==> src/rtl/bcd_pkg.sv <==
// Purpose : shared digit constants, FSM state encoding and BCD helpers for the serial subtractor.
// Latency : n/a (declarations only).
// Backpres: n/a (declarations only).
package bcd_pkg;

    localparam int         DIGIT_W  = 4;
    localparam logic [3:0] BCD_MAX  = 4'd9;
    localparam logic [4:0] BCD_BASE = 5'd10;

    typedef enum logic [1:0] {
        IDLE = 2'd0,
        SUB  = 2'd1,
        COMP = 2'd2,
        DONE = 2'd3
    } state_t;

    // A nibble is a legal decimal digit when it does not exceed 9.
    function automatic logic is_bcd(input logic [DIGIT_W-1:0] digit);
        return (digit <= BCD_MAX);
    endfunction

endpackage : bcd_pkg

==> src/rtl/bcd_digit_cell.sv <==
// Purpose : one decimal digit of x + (9 - y) + cin with decimal correction.
// Latency : combinational, zero cycles.
// Backpres: none; pure function of its inputs.
//
// Ports:
//   x    in  4  addend digit (minuend digit, or 0 when complementing)
//   y    in  4  digit to nine's-complement (subtrahend or previous result digit)
//   cin  in  1  decimal carry in
//   d    out 4  corrected result digit, 0..9
//   cout out 1  decimal carry out
module bcd_digit_cell
    import bcd_pkg::*;
(
    input  logic [DIGIT_W-1:0] x,
    input  logic [DIGIT_W-1:0] y,
    input  logic               cin,
    output logic [DIGIT_W-1:0] d,
    output logic               cout
);

    logic [DIGIT_W-1:0] nine_comp;
    logic [DIGIT_W:0]   sum;
    logic [DIGIT_W:0]   sum_corr;

    // Inputs are already known to be legal digits, so the raw sum spans 0..19
    // and a single subtraction of ten is the only correction ever needed.
    assign nine_comp = BCD_MAX - y;
    assign sum       = {1'b0, x} + {1'b0, nine_comp} + {{DIGIT_W{1'b0}}, cin};
    assign sum_corr  = sum - BCD_BASE;

    always_comb begin
        if (sum >= BCD_BASE) begin
            d    = sum_corr[DIGIT_W-1:0];
            cout = 1'b1;
        end else begin
            d    = sum[DIGIT_W-1:0];
            cout = 1'b0;
        end
    end

endmodule : bcd_digit_cell

==> src/rtl/bcd_serial_subtractor.sv <==
// Purpose : digit-serial BCD A-B, LSD first, with a second serial pass producing sign-magnitude output.
// Latency : start-accept edge is cycle 0; done in cycle NDIG+1 (A>=B), 2*NDIG+1 (A<B), or 1 (illegal digit).
// Backpres: start is ignored while busy; results hold from done until the next accepted start.
//
// Ports:
//   clk   in  1       rising-edge clock
//   rst_n in  1       asynchronous active-low reset
//   start in  1       operation request, accepted only when busy=0
//   a     in  4*NDIG  minuend, packed BCD, digit 0 in bits [3:0]
//   b     in  4*NDIG  subtrahend, packed BCD
//   busy  out 1       operation in progress (SUB, COMP, DONE)
//   done  out 1       one-cycle pulse when diff/neg/err are valid
//   diff  out 4*NDIG  magnitude |A-B|, packed BCD
//   neg   out 1       A < B
//   err   out 1       an operand contained a digit greater than 9
module bcd_serial_subtractor
    import bcd_pkg::*;
#(
    parameter int NDIG = 4
) (
    input  logic                    clk,
    input  logic                    rst_n,
    input  logic                    start,
    input  logic [DIGIT_W*NDIG-1:0] a,
    input  logic [DIGIT_W*NDIG-1:0] b,
    output logic                    busy,
    output logic                    done,
    output logic [DIGIT_W*NDIG-1:0] diff,
    output logic                    neg,
    output logic                    err
);

    localparam int                VEC_W = DIGIT_W * NDIG;
    localparam int                IDX_W = (NDIG > 1) ? $clog2(NDIG) : 1;
    localparam logic [IDX_W-1:0]  LAST  = IDX_W'(NDIG - 1);

    state_t             state_q, state_d;
    logic [VEC_W-1:0]   a_q, a_d;
    logic [VEC_W-1:0]   b_q, b_d;
    logic [VEC_W-1:0]   diff_q, diff_d;
    logic               neg_q, neg_d;
    logic               err_q, err_d;
    logic [IDX_W-1:0]   idx_q, idx_d;
    logic               carry_q, carry_d;

    logic [DIGIT_W-1:0] cell_x;
    logic [DIGIT_W-1:0] cell_y;
    logic [DIGIT_W-1:0] cell_d;
    logic               cell_cout;

    function automatic logic has_bad_digit(input logic [VEC_W-1:0] v);
        logic bad;
        bad = 1'b0;
        for (int i = 0; i < NDIG; i++) begin
            if (!is_bcd(v[i*DIGIT_W +: DIGIT_W])) begin
                bad = 1'b1;
            end
        end
        return bad;
    endfunction

    // One shared cell: the subtract pass feeds (a, b), the complement pass
    // feeds (0, diff) so the result is ten's-complemented in place.
    always_comb begin
        if (state_q == COMP) begin
            cell_x = '0;
            cell_y = diff_q[idx_q*DIGIT_W +: DIGIT_W];
        end else begin
            cell_x = a_q[idx_q*DIGIT_W +: DIGIT_W];
            cell_y = b_q[idx_q*DIGIT_W +: DIGIT_W];
        end
    end

    bcd_digit_cell u_cell (
        .x    (cell_x),
        .y    (cell_y),
        .cin  (carry_q),
        .d    (cell_d),
        .cout (cell_cout)
    );

    always_ff @(posedge clk or negedge rst_n) begin
        if (!rst_n) begin
            state_q <= IDLE;
            a_q     <= '0;
            b_q     <= '0;
            diff_q  <= '0;
            neg_q   <= 1'b0;
            err_q   <= 1'b0;
            idx_q   <= '0;
            carry_q <= 1'b0;
        end else begin
            state_q <= state_d;
            a_q     <= a_d;
            b_q     <= b_d;
            diff_q  <= diff_d;
            neg_q   <= neg_d;
            err_q   <= err_d;
            idx_q   <= idx_d;
            carry_q <= carry_d;
        end
    end

    always_comb begin
        state_d = state_q;
        a_d     = a_q;
        b_d     = b_q;
        diff_d  = diff_q;
        neg_d   = neg_q;
        err_d   = err_q;
        idx_d   = idx_q;
        carry_d = carry_q;

        case (state_q)
            IDLE: begin
                if (start) begin
                    a_d     = a;
                    b_d     = b;
                    diff_d  = '0;
                    neg_d   = 1'b0;
                    idx_d   = '0;
                    carry_d = 1'b1;
                    // Legality is judged on the live inputs so an illegal
                    // operand is flagged without spending a subtract pass.
                    if (has_bad_digit(a) || has_bad_digit(b)) begin
                        err_d   = 1'b1;
                        state_d = DONE;
                    end else begin
                        err_d   = 1'b0;
                        state_d = SUB;
                    end
                end
            end

            SUB: begin
                diff_d[idx_q*DIGIT_W +: DIGIT_W] = cell_d;
                carry_d = cell_cout;
                if (idx_q == LAST) begin
                    idx_d = '0;
                    if (cell_cout) begin
                        state_d = DONE;
                    end else begin
                        // No final carry: the stored digits are the ten's
                        // complement of |A-B|, so undo it in a second pass.
                        neg_d   = 1'b1;
                        carry_d = 1'b1;
                        state_d = COMP;
                    end
                end else begin
                    idx_d = idx_q + IDX_W'(1);
                end
            end

            COMP: begin
                diff_d[idx_q*DIGIT_W +: DIGIT_W] = cell_d;
                carry_d = cell_cout;
                if (idx_q == LAST) begin
                    // The carry out of the top digit carries no information here.
                    idx_d   = '0;
                    carry_d = 1'b0;
                    state_d = DONE;
                end else begin
                    idx_d = idx_q + IDX_W'(1);
                end
            end

            DONE: begin
                state_d = IDLE;
            end

            default: begin
                state_d = IDLE;
            end
        endcase
    end

    assign busy = (state_q != IDLE);
    assign done = (state_q == DONE);
    assign diff = diff_q;
    assign neg  = neg_q;
    assign err  = err_q;

endmodule : bcd_serial_subtractor
==> config.mk <==
export PLATFORM = asap7
export DESIGN_NAME = bcd_serial_subtractor
export DESIGN_NICKNAME = d
export VERILOG_FILES = /design/src/rtl/bcd_pkg.sv /design/src/rtl/bcd_digit_cell.sv /design/src/rtl/bcd_serial_subtractor.sv
export SDC_FILE = /design/constraint.sdc
export NUM_CORES = 1
export LEC_CHECK = 0
export BUFFER_PORTS_ARGS = -buffer_cell BUFx2_ASAP7_75t_R
export CAP_MARGIN = 20
export CORE_MARGIN = 1.5
export CORE_UTILIZATION = 35
export CORNER = TC
export CTS_CLUSTER_SIZE = 30
export DETAILED_ROUTE_END_ITERATION = 16
export HOLD_SLACK_MARGIN = 3.0
export PLACE_DENSITY_LB_ADDON = 0.12
export SLEW_MARGIN = 30
export SYNTH_ARGS = -nofsm -noshare
export SYNTH_HDL_FRONTEND = slang
export SYNTH_HIERARCHICAL = 1
export SYNTH_MINIMUM_KEEP_SIZE = 0
export SYNTH_SLANG_ARGS = --single-unit
export TNS_END_PERCENT = 30
==> constraint.sdc <==
# times in ps, capacitances in fF
create_clock -name clk -period 940 [get_ports clk]
set_input_delay 188 -clock clk [delete_from_list [all_inputs] [get_ports clk]]
set_output_delay 188 -clock clk [all_outputs]
set_load 2 [all_outputs]
==> results of run 1 <==
-- final cells by class --
class,instances,area [µm²],area share
sequential,55,20.8,0.367
tap,86,2.51,0.0442
clock buffer,8,1.12,0.0198
timing repair buffer,56,4.13,0.0727
tie,55,2.41,0.0424
inverter,43,1.92,0.0339
multi-input combinational,231,23.8,0.420
-- cell usage in the layout, fill, tap and decap left out, types with 2 or more instances in the layout --
master,instances
BUFx4,5
OR3x1,7
NAND2x2,2
AO32x1,17
AOI21x1,5
INVx1,40
BUFx2,53
OAI21x1,7
BUFx10,3
XNOR2x2,3
NOR2x1,26
AO22x1,2
DFFASRHQNx1,55
XOR2x2,3
TIEHIx1,55
FAx1,2
OA211x2,19
AND2x2,20
BUFx3,3
AO21x2,11
AND3x1,4
OA22x2,3
OR4x1,4
AO21x1,40
INVx2,3
OA21x2,18
NAND2x1,24
OR2x2,5
-- metrics by stage --
step	utilization	hold slack, ps
4_1_cts	0.415	70.5
3_3_place_gp	0.407	71.2
6_report	0.415	70.0
3_5_place_dp	0.407	70.9
2_1_floorplan	-	68.0
5_1_grt	0.415	72.1
-- logic make-up (layout without fill, tap and decap cells) --
group,Yosys count,count (layout)
AO/OA/AOI/OAI,126,126
XOR/XNOR,7,7
adder cells (fa/ha/maj),3,3
buffers and inverters,64,107
flip-flops,55,55
other,1,55
AND/OR/NAND/NOR,95,95
-- flip-flops by register name, summed over array words and instances (netlist names) --
| signal | count |
|---|---|
| a_q | 16 |
| diff | 16 |
| carry_q | 1 |
| state_q | 2 |
| neg | 1 |
| idx_q | 2 |
| b_q | 16 |
| err | 1 |
-- worst max-delay path, cell delays in order, from the launching register on --
cell	delay (ps)
DFFASRHQNx1	145
BUFx3	68
AND2x2	32
AO21x1	17
OA21x2	23
AOI21x1	15
FAx1	57
FAx1	151
NAND2x1	51
AO21x2	34
AO21x2	29
AO32x1	27
-- how the worst max path moves through the flow --
stage	start	endpoint	slack [ps]	depth (start not counted)
4_1_cts	idx_q[0]$_DFFE_PN0P_	diff[1]$_DFFE_PN0P_	269	11
3_3_place_gp	idx_q[0]$_DFFE_PN0P_	diff[5]$_DFFE_PN0P_	293	11
6_report	idx_q[0]$_DFFE_PN0P_	diff[1]$_DFFE_PN0P_	268	11
3_5_place_dp	idx_q[0]$_DFFE_PN0P_	diff[5]$_DFFE_PN0P_	272	11
5_1_grt	idx_q[0]$_DFFE_PN0P_	diff[1]$_DFFE_PN0P_	242	11
2_1_floorplan	idx_q[1]$_DFFE_PN0P_	neg$_DFFE_PN0P_	408	15
-- layer usage --
layer	vias up	part of all wire
M7	-	0
M6	0	0
M5	0	0.045
M4	46	0.065
M3	181	0.48
M2	2039	0.41
M1	1330	-
==> results by group, run 1 <==
Setup path
  – Worst Path Arrival: just over 700 ps
  – Worst Setup Start Kind: register
  – Worst Setup End Kind: register
  – Worst-path fanout max: 24
  – R2r setup slk: 268 ps
  – FF-to-FF Start: idx_q[0]$_DFFE_PN0P_
  – R2r endpoint: diff[1]$_DFFE_PN0P_
  – Required time worst endpoint: approximately 980 ps
  – Kind of critical path: reg -> reg
  – R2R depth: 11

STA
  – Worst-margin pin slew: a little under 200 ps
  – RSZ-0062 raised after global routing: false
  – Setup WS post-layout: between 200 and 300 ps
  – Fin. Hold Viols: 0
  – F_max: between 1 and 1.5 GHz
  – Fin crit period: 672 ps
  – Final setup vio count: 0
  – Slew Limit Headroom: 0.393
  – Tcrit/Tclk final: 0.715
  – Clock Skew: between 5 and 6 ps
  – Fin Setup TNS: 0 ps
  – Max-slew violations: 0

Yosys
  – XOR/XNOR share of the synthesized area: 0.0233
  – Post-synthesis compound-gate area fraction: 0.275
  – Warnings, synthesis: 33
  – Cells after Synth: roughly 350
  – Post-Syn Area per Cell: around 0.14 µm²
  – Ranking of synthesized cells by area: DFFASRHQNx1 (43%), AO21x1 (7.2%), NOR2x1 (4.7%)
  – Post-synth top area share: 0.427
  – Cell with the most instances after synthesis: DFFASRHQNx1
  – Synth unique cells: 36
  – Seq/Total Area, Yosys: 0.427
  – Post-synthesis async set-or-reset flop share: 1.00
  – Mapped Area: between 40 and 50 µm²
  – List of most frequent post-synthesis cells: DFFASRHQNx1 (55), AO21x1 (40), INVx1 (40)
  – Largest family of logic cells by synthesized area: compound AO/OA/AOI/OAI gates
  – Adder-cell share of the synthesized area: 0.0110
  – Synthesized flop and latch total: 55
  – Fraction of the mapped netlist area in simple logic gates: 0.178
  – Largest area contributor in the netlist: DFFASRHQNx1
  – Most used DFF post-synth: DFFASRHQNx1

Clocking
  – Post-CTS Setup Inserts: 0
  – CTS Hold Bufs: 0
  – Clock Path Buffers: 2
  – Root Driver: BUFx4
  – CTS Sinks: between 50 and 60
  – Clk Latency, worst-skew pair: just over 60 ps
  – Cts bufs inserted: 5
  – Cts repair resizes: 0
  – Worst-path clk slew: around 32 ps
  – CTS tree: built
  – H-tree levels: 2

Global route
  – Gr busiest metal: M2
  – Vias in the first global route: 3306
  – M4 Use GR: 0.0199
  – M3 usage: 0.129
  – GRT Residual Overflow: 0
  – GRT Total Usage: 0.0658
  – Largest net degree at the start of global routing: 56
  – First-pass GRT wire length: ~1.8 mm
  – M2 usage in global routing: 0.152

Route
  – Total wire length: roughly 1.1 mm
  – DR WL M4: between 70 and 80 µm
  – Routed Antenna Nets: 0
  – 1st-iter DRT viols: 100
  – Vias: roughly 3600
  – Routed len/inst: 2.15 µm
  – Pre-Repair DR Iteration Count: 3
  – DRC viols: 0
  – M3 WL: ~550 µm
  – Wl on M2: 473 µm
  – Vias per inst: between 6 and 7

Finish
  – Final instance area: 56.8 µm²
  – Fraction of layout cells with a size suffix above 1: 0.348
  – Fill cells: 730
  – Antenna Diode Count: 0
  – Area grow syn2layout: 16.2%
  – Finished Layout Cells: about 530
  – Nets: between 400 and 500

Min path
  – Min-delay src: b_q[5]$_DFFE_PN0P_
  – Hold path cells: 2
  – Worst min path class: reg -> reg
  – WHS Endpoint: b_q[5]$_DFFE_PN0P_

Placed design
  – Port Buffer Count: 54
  – Post-DP HPWL: 873 µm
  – Post-Place Worst Slack: 272 ps
  – Placed cell count: around 530
  – Cell Area, Placed: 55.6 µm²
  – RePlAce Congestion: between 0.5 and 0.6

Die
  – Die X: ~15 µm
  – Floorplan core area: roughly 140 µm²
  – Initial core utilization: 0.357
  – Die outline area: ~220 µm²
  – I/O pin cnt: 55
  – FP Rows: 43
  – Die H: 14.8 µm

Job
  – Number of max-cap violations: 0

Status
  – Status: finished, final reports clean
Power of run 1 is left out: the tool's default activity adds up to more than one toggle a clock period on the data nets, which glitch-free logic cannot reach.
==> inputs of run 2 (changes only) <==
Settings changed: ABC_AREA set to 1.
Clock period 940 ps to 660 ps, I/O delays scaled along.
==> results by group, run 2 <==
Yosys
  – Adder-cell share of the synthesized area: 0.00813 (was 0.0110)
  – XOR/XNOR share of the synthesized area: 0.0258 (was 0.0233)
  – Mapped Area: 50.2 µm² (was 48.8 µm²)
  – Fraction of the mapped netlist area in simple logic gates: 0.209 (was 0.178)
  – Most used DFF post-synth: DFFASRHQNx1 (unchanged)
  – Post-Syn Area per Cell: 0.133 µm² (was 0.139 µm²)
  – Synth unique cells: 29 (was 36)
  – Post-synthesis compound-gate area fraction: 0.253 (was 0.275)
  – Cell with the most instances after synthesis: NOR2x1 (was DFFASRHQNx1)
  – Warnings, synthesis: 33 (unchanged)
  – Synthesized flop and latch total: 55 (unchanged)
  – Ranking of synthesized cells by area: DFFASRHQNx1 (42%), NOR2x1 (11%), AO21x1 (9.6%) (was DFFASRHQNx1 (43%), AO21x1 (7.2%), NOR2x1 (4.7%))
  – Post-synth top area share: 0.415 (was 0.427)
  – Largest area contributor in the netlist: DFFASRHQNx1 (unchanged)
  – List of most frequent post-synthesis cells: NOR2x1 (62), INVx1 (57), AO21x1 (55), DFFASRHQNx1 (55), NAND2x1 (25) (was DFFASRHQNx1 (55), AO21x1 (40), INVx1 (40))
  – Largest family of logic cells by synthesized area: compound AO/OA/AOI/OAI gates (unchanged)
  – Cells after Synth: 379 (was 351)
  – Seq/Total Area, Yosys: 0.415 (was 0.427)
  – Post-synthesis async set-or-reset flop share: 1.00 (unchanged)

Finish
  – Most frequent cells in the layout: NOR2x1 (62), INVx1 (57), AO21x1 (55), DFFASRHQNx1 (55), TIEHIx1 (55) (was DFFASRHQNx1 (55), TIEHIx1 (55), BUFx2 (53), INVx1 (40), AO21x1 (40))
  – Fill cells: 733 (was 730)
  – Fraction of layout cells with a size suffix above 1: 0.201 (was 0.348)
  – Multi-input gate area: 24.9 µm² (was 23.8 µm²)
  – Sequential cell area: 20.8 µm² (unchanged)
  – Nets: 514 (was 484)
  – Antenna Diode Count: 0 (unchanged)
  – Util after Layout: 0.421 (was 0.415)
  – Most common cell after layout, fill and taps aside: NOR2x1
  – Area grow syn2layout: 16.3% (was 16.2%)

Clocking
  – H-tree levels: 2 (unchanged)
  – Cts bufs inserted: 5 (unchanged)
  – Clk Latency, worst-skew pair: 61 ps (was 62 ps)
  – Post-CTS Setup Inserts: 0 (unchanged)
  – Root Driver: BUFx4 (unchanged)
  – CTS Sinks: 55 (unchanged)
  – Cts repair resizes: 0 (unchanged)
  – CTS Hold Bufs: 0 (unchanged)
  – Worst-path clk slew: 30 ps (was 32 ps)
  – CTS tree: built (unchanged)
  – Clock Path Buffers: 2 (unchanged)

Placed design
  – Post-Place Worst Slack: 75.0 ps (was 272 ps)
  – Port Buffer Count: 54 (unchanged)
  – Post-DP HPWL: 817 µm (was 873 µm)
  – RePlAce Congestion: 0.546 (was 0.531)

STA
  – Max-slew violations: 0 (unchanged)
  – F_max: 1.69 GHz (was 1.49 GHz)
  – Setup WS post-layout: 69.4 ps (was 268 ps)
  – RSZ-0062 raised after global routing: false (unchanged)
  – Clock Skew: 4.42 ps (was 5.02 ps)
  – Fin crit period: 591 ps (was 672 ps)
  – Fin Setup TNS: 0 ps (unchanged)
  – Slew Limit Headroom: 0.459 (was 0.393)
  – Worst-margin pin slew: 173 ps (was 194 ps)
  – Fin. Hold Viols: 0 (unchanged)
  – Worst hold slack: 70.5 ps (was 70.0 ps)
  – Final setup vio count: 0 (unchanged)
  – Tcrit/Tclk final: 0.895 (was 0.715)

Die
  – Floorplan core area: 139 µm² (was 137 µm²)
  – FP Rows: 43 (unchanged)
  – Die outline area: 224 µm² (was 219 µm²)
  – Die H: 15.0 µm (was 14.8 µm)
  – I/O pin cnt: 55 (unchanged)
  – Initial core utilization: 0.363 (was 0.357)
  – Die X: 15.0 µm (was 14.8 µm)

Setup path
  – Buffers and inverters on the worst path: 5 (was 1)
  – Worst Setup End Kind: register (unchanged)
  – Critical path cell sequence: INVx1 > NOR2x1 > INVx1 > OA21x2 > INVx1 > FAx1 > FAx1 > INVx1 > AOI21x1 > OAI21x1 > NAND2x1 > NAND2x1 > INVx1 > OR3x1 > OAI21x1 (was BUFx3 > AND2x2 > AO21x1 > OA21x2 > AOI21x1 > FAx1 > FAx1 > NAND2x1 > AO21x2 > AO21x2 > AO32x1)
  – Required time worst endpoint: 703 ps (was 983 ps)
  – Worst-path fanout max: 10 (was 24)
  – Crit. path cell count: 15 (was 11)
  – R2R depth: 15 (was 11)
  – Largest stage delay, worst path: 102 ps (was 151 ps)
  – Delay-heaviest family, CP: adder cells (unchanged)
  – Worst Setup Start Kind: register (unchanged)
  – Slowest CP cell: FAx1 (unchanged)
  – Kind of critical path: reg -> reg (unchanged)
  – Most used cell, CP: INVx1
  – Worst Setup SP: state_q[0]$_DFFE_PN0P_ (was idx_q[0]$_DFFE_PN0P_)
  – Worst Path Arrival: 633 ps (was 715 ps)
  – FF-to-FF Start: state_q[0]$_DFFE_PN0P_ (was idx_q[0]$_DFFE_PN0P_)

Global route
  – Vias in the first global route: 3175 (was 3306)
  – Largest net degree at the start of global routing: 56 (unchanged)
  – GRT Residual Overflow: 0 (unchanged)
  – GRT Total Usage: 0.0588 (was 0.0658)
  – First-pass GRT wire length: 1.67 mm (was 1.78 mm)

Route
  – Pre-Repair DR Iteration Count: 2 (was 3)
  – Routed Antenna Nets: 0 (unchanged)
  – Vias: 3466 (was 3596)
  – Routed len/inst: 1.90 µm (was 2.15 µm)
  – DRC viols: 0 (unchanged)
  – Vias per inst: 6.15 (was 6.73)
  – 1st-iter DRT viols: 63 (was 100)
  – Total wire length: 1.07 mm (was 1.15 mm)

Job
  – Number of max-cap violations: 0 (unchanged)

Min path
  – Min-delay src: neg$_DFFE_PN0P_ (was b_q[5]$_DFFE_PN0P_)
  – Worst min path class: reg -> reg (unchanged)
  – Hold path cells: 2 (unchanged)

Status
  – Status: finished, final reports clean (unchanged)
-- run 2: changes by cell type in the layout (fill, tap and decap cells not counted), sizes merged, moves of 5 or more --
cell   before  now
AND2       20    2
AND3        4   14
AO22        2   13
AO32       17    1
INV        43   62
NOR2       27   63
OA21       18    8
OA211      19    0
OAI21       7   22
OR2         6    1
-- run 2: final cells by class --
cell class	count	area share
Sequential cell	55	0.357
Clock inverter	1	0.00150
Multi-Input combinational cell	243	0.426
Clock buffer	7	0.0135
Inverter	61	0.0467
Tie cell	55	0.0412
Timing Repair Buffer	56	0.0707
Tap cell	86	0.0429
-- run 2: cell families after synthesis --
group	Yosys count
xor+xnor	8
fa+ha+maj	2
compound gates	119
simple gates	114
buf+inv	80
other cells	1
flops	55
-- run 2: through the flow --
| stage | cell area, µm² | cells |
|---|---|---|
| 2_1_floorplan | 52.6 | 433 |
| 3_3_place_gp | 57.5 | 556 |
| 3_5_place_dp | 57.5 | 556 |
| 4_1_cts | 58.4 | 564 |
| 5_1_grt | 58.4 | 564 |
| 6_report | 58.4 | 564 |
-- run 2: final timing paths --
| kind | endpoint | slack, ps |
|---|---|---|
| min in group asynchronous | neg$_DFFE_PN0P_ | 93 |
| worst min-delay path | neg$_DFFE_PN0P_ | 71 |
| max in group asynchronous | b_q[5]$_DFFE_PN0P_ | 527 |
| worst max register to register | diff[2]$_DFFE_PN0P_ | 69 |
| worst min register to register | neg$_DFFE_PN0P_ | 71 |
| worst max-delay path | diff[2]$_DFFE_PN0P_ | 69 |
-- run 2: routing by layer --
metal	GRT usage	wire (µm)	up-vias
M1	-	-	1355
M2	0.137	461	1939
M3	0.112	506	147
M4	0.0233	74	25
M5	0.0153	29	0
M6	0	0	0
M7	0	0	-
-- run 2: tightest hold or removal path, delay by kind of cell, from the launching register on --
| kind | cells | cell delay, ps |
|---|---|---|
| buf+inv | 1 | 11 |
| flops | 1 | 56 |
| compound gates | 1 | 23 |
Power of run 2 is left out for the same reason.
==> inputs of run 3 (changes only) <==
Settings changed: CORE_ASPECT_RATIO set to 0.9.
==> results by group, run 3 (synthesis results as in run 2) <==
Status
  – Status: finished, final reports clean (unchanged)

Clocking
  – Worst-path clk slew: 29 ps (was 30 ps)
  – Clock Path Buffers: 2 (unchanged)
  – Cts bufs inserted: 5 (unchanged)
  – CTS Hold Bufs: 0 (unchanged)
  – CTS tree: built (unchanged)
  – Clk Latency, worst-skew pair: 62 ps (was 61 ps)
  – Post-CTS Setup Inserts: 0 (unchanged)
  – Cts repair resizes: 0 (unchanged)
  – CTS Sinks: 55 (unchanged)
  – Root Driver: BUFx4 (unchanged)
  – H-tree levels: 2 (unchanged)

STA
  – Clock Skew: 4.40 ps (was 4.42 ps)
  – Max-slew violations: 0 (unchanged)
  – Worst-margin pin slew: 226 ps (was 173 ps)
  – Slew Limit Headroom: 0.295 (was 0.459)
  – Fin Setup TNS: 0 ps (unchanged)
  – Fin. Hold Viols: 0 (unchanged)
  – Final setup vio count: 0 (unchanged)
  – RSZ-0062 raised after global routing: false (unchanged)
  – Tcrit/Tclk final: 0.888 (was 0.895)
  – F_max: 1.71 GHz (was 1.69 GHz)
  – Fin crit period: 586 ps (was 591 ps)

Global route
  – Largest net degree at the start of global routing: 63 (was 56)
  – First-pass GRT wire length: 1.66 mm (was 1.67 mm)
  – Vias in the first global route: 3163 (was 3175)
  – GRT Residual Overflow: 0 (unchanged)
  – GRT Total Usage: 0.0581 (was 0.0588)

Finish
  – Sequential cell area: 20.8 µm² (unchanged)
  – Most common cell after layout, fill and taps aside: NOR2x1 (unchanged)
  – Nets: 514 (unchanged)
  – Most frequent cells in the layout: NOR2x1 (62), INVx1 (57), AO21x1 (55), DFFASRHQNx1 (55), TIEHIx1 (55) (unchanged)
  – Fraction of layout cells with a size suffix above 1: 0.199 (was 0.201)
  – Util after Layout: 0.418 (was 0.421)
  – Antenna Diode Count: 0 (unchanged)
  – Area grow syn2layout: 15.9% (was 16.3%)
  – Multi-input gate area: 24.9 µm² (unchanged)
  – Fill cells: 758 (was 733)

Die
  – Initial core utilization: 0.361 (was 0.363)
  – Die X: 15.6 µm (was 15.0 µm)
  – Die outline area: 224 µm² (about the same)
  – Floorplan core area: 139 µm² (about the same)
  – Die H: 14.4 µm (was 15.0 µm)
  – I/O pin cnt: 55 (unchanged)
  – FP Rows: 41 (was 43)

Setup path
  – Worst Path Arrival: 629 ps (was 633 ps)
  – Required time worst endpoint: 702 ps (was 703 ps)
  – Worst Setup Start Kind: register (unchanged)
  – Worst-path fanout max: 17 (was 10)
  – Worst Setup End Kind: register (unchanged)
  – Kind of critical path: reg -> reg (unchanged)

Placed design
  – RePlAce Congestion: 0.549 (was 0.546)
  – Port Buffer Count: 54 (unchanged)
  – Post-DP HPWL: 817 µm (about the same)

Route
  – Routed len/inst: 1.91 µm (was 1.90 µm)
  – Pre-Repair DR Iteration Count: 3 (was 2)
  – Total wire length: 1.07 mm (about the same)
  – Vias: 3458 (was 3466)
  – 1st-iter DRT viols: 71 (was 63)
  – DRC viols: 0 (unchanged)
  – Vias per inst: 6.19 (was 6.15)
  – Routed Antenna Nets: 0 (unchanged)

Job
  – Number of max-cap violations: 0 (unchanged)

Min path
  – Worst min path class: reg -> reg (unchanged)
-- run 3: cell count changes in the layout (fill, tap and decap cells not counted), sizes merged --
cell,change
BUF,-1
-- run 3: worst paths after layout --
check,from,end,slack [ps],cells after the start
worst min-delay path,neg$_DFFE_PN0P_,neg$_DFFE_PN0P_,70,2
worst max register to register,idx_q[0]$_DFFE_PN0P_,diff[2]$_DFFE_PN0P_,74,15
worst min register to register,neg$_DFFE_PN0P_,neg$_DFFE_PN0P_,70,2
worst max-delay path,idx_q[0]$_DFFE_PN0P_,diff[2]$_DFFE_PN0P_,74,15
min in group asynchronous,rst_n,diff[1]$_DFFE_PN0P_,76,1
max in group asynchronous,rst_n,a_q[8]$_DFFE_PN0P_,513,1
-- run 3: layer usage --
metal / vias up / track usage / wire (µm)
M5: 0 / 0.0142 / 30
M7: - / 0 / 0
M3: 177 / 0.112 / 505
M4: 26 / 0.0236 / 93
M2: 1901 / 0.135 / 438
M1: 1354 / - / -
M6: 0 / 0 / 0
-- run 3: per-stage QoR --
stage | hold slack, ps | cell area, µm² | cells | setup slack, ps
floorplan | 70.9 | 52.6 | 433 | 122
global placement | 72.1 | 57.4 | 552 | 85.6
detailed placement | 72.9 | 57.4 | 552 | 75.4
CTS | 71.0 | 58.2 | 559 | 73.5
global route | 74.5 | 58.2 | 559 | 50.0
finish | 70.3 | 58.2 | 559 | 73.8
-- run 3: cell type report --
type	instances	share of cell area
Timing Repair Buffer	56	0.0709
Tap cell	82	0.0411
Sequential cell	55	0.358
Multi-Input combinational cell	243	0.428
Clock buffer	6	0.0118
Tie cell	55	0.0413
Inverter	61	0.0468
Clock inverter	1	0.00200
-- run 3: worst max-delay path, stage by stage (launching register included) --
cell and delay [ps]:
DFFASRHQNx1 83, INVx1 31, NOR2x1 55, AO22x1 52, OAI21x1 16, NAND2x1 16
FAx1 40, FAx1 101, INVx1 36, AOI21x1 21, OAI21x1 23, NAND2x1 13
NAND2x1 23, INVx1 12, OR3x1 31, OAI21x1 13
Power of run 3 is left out for the same reason.
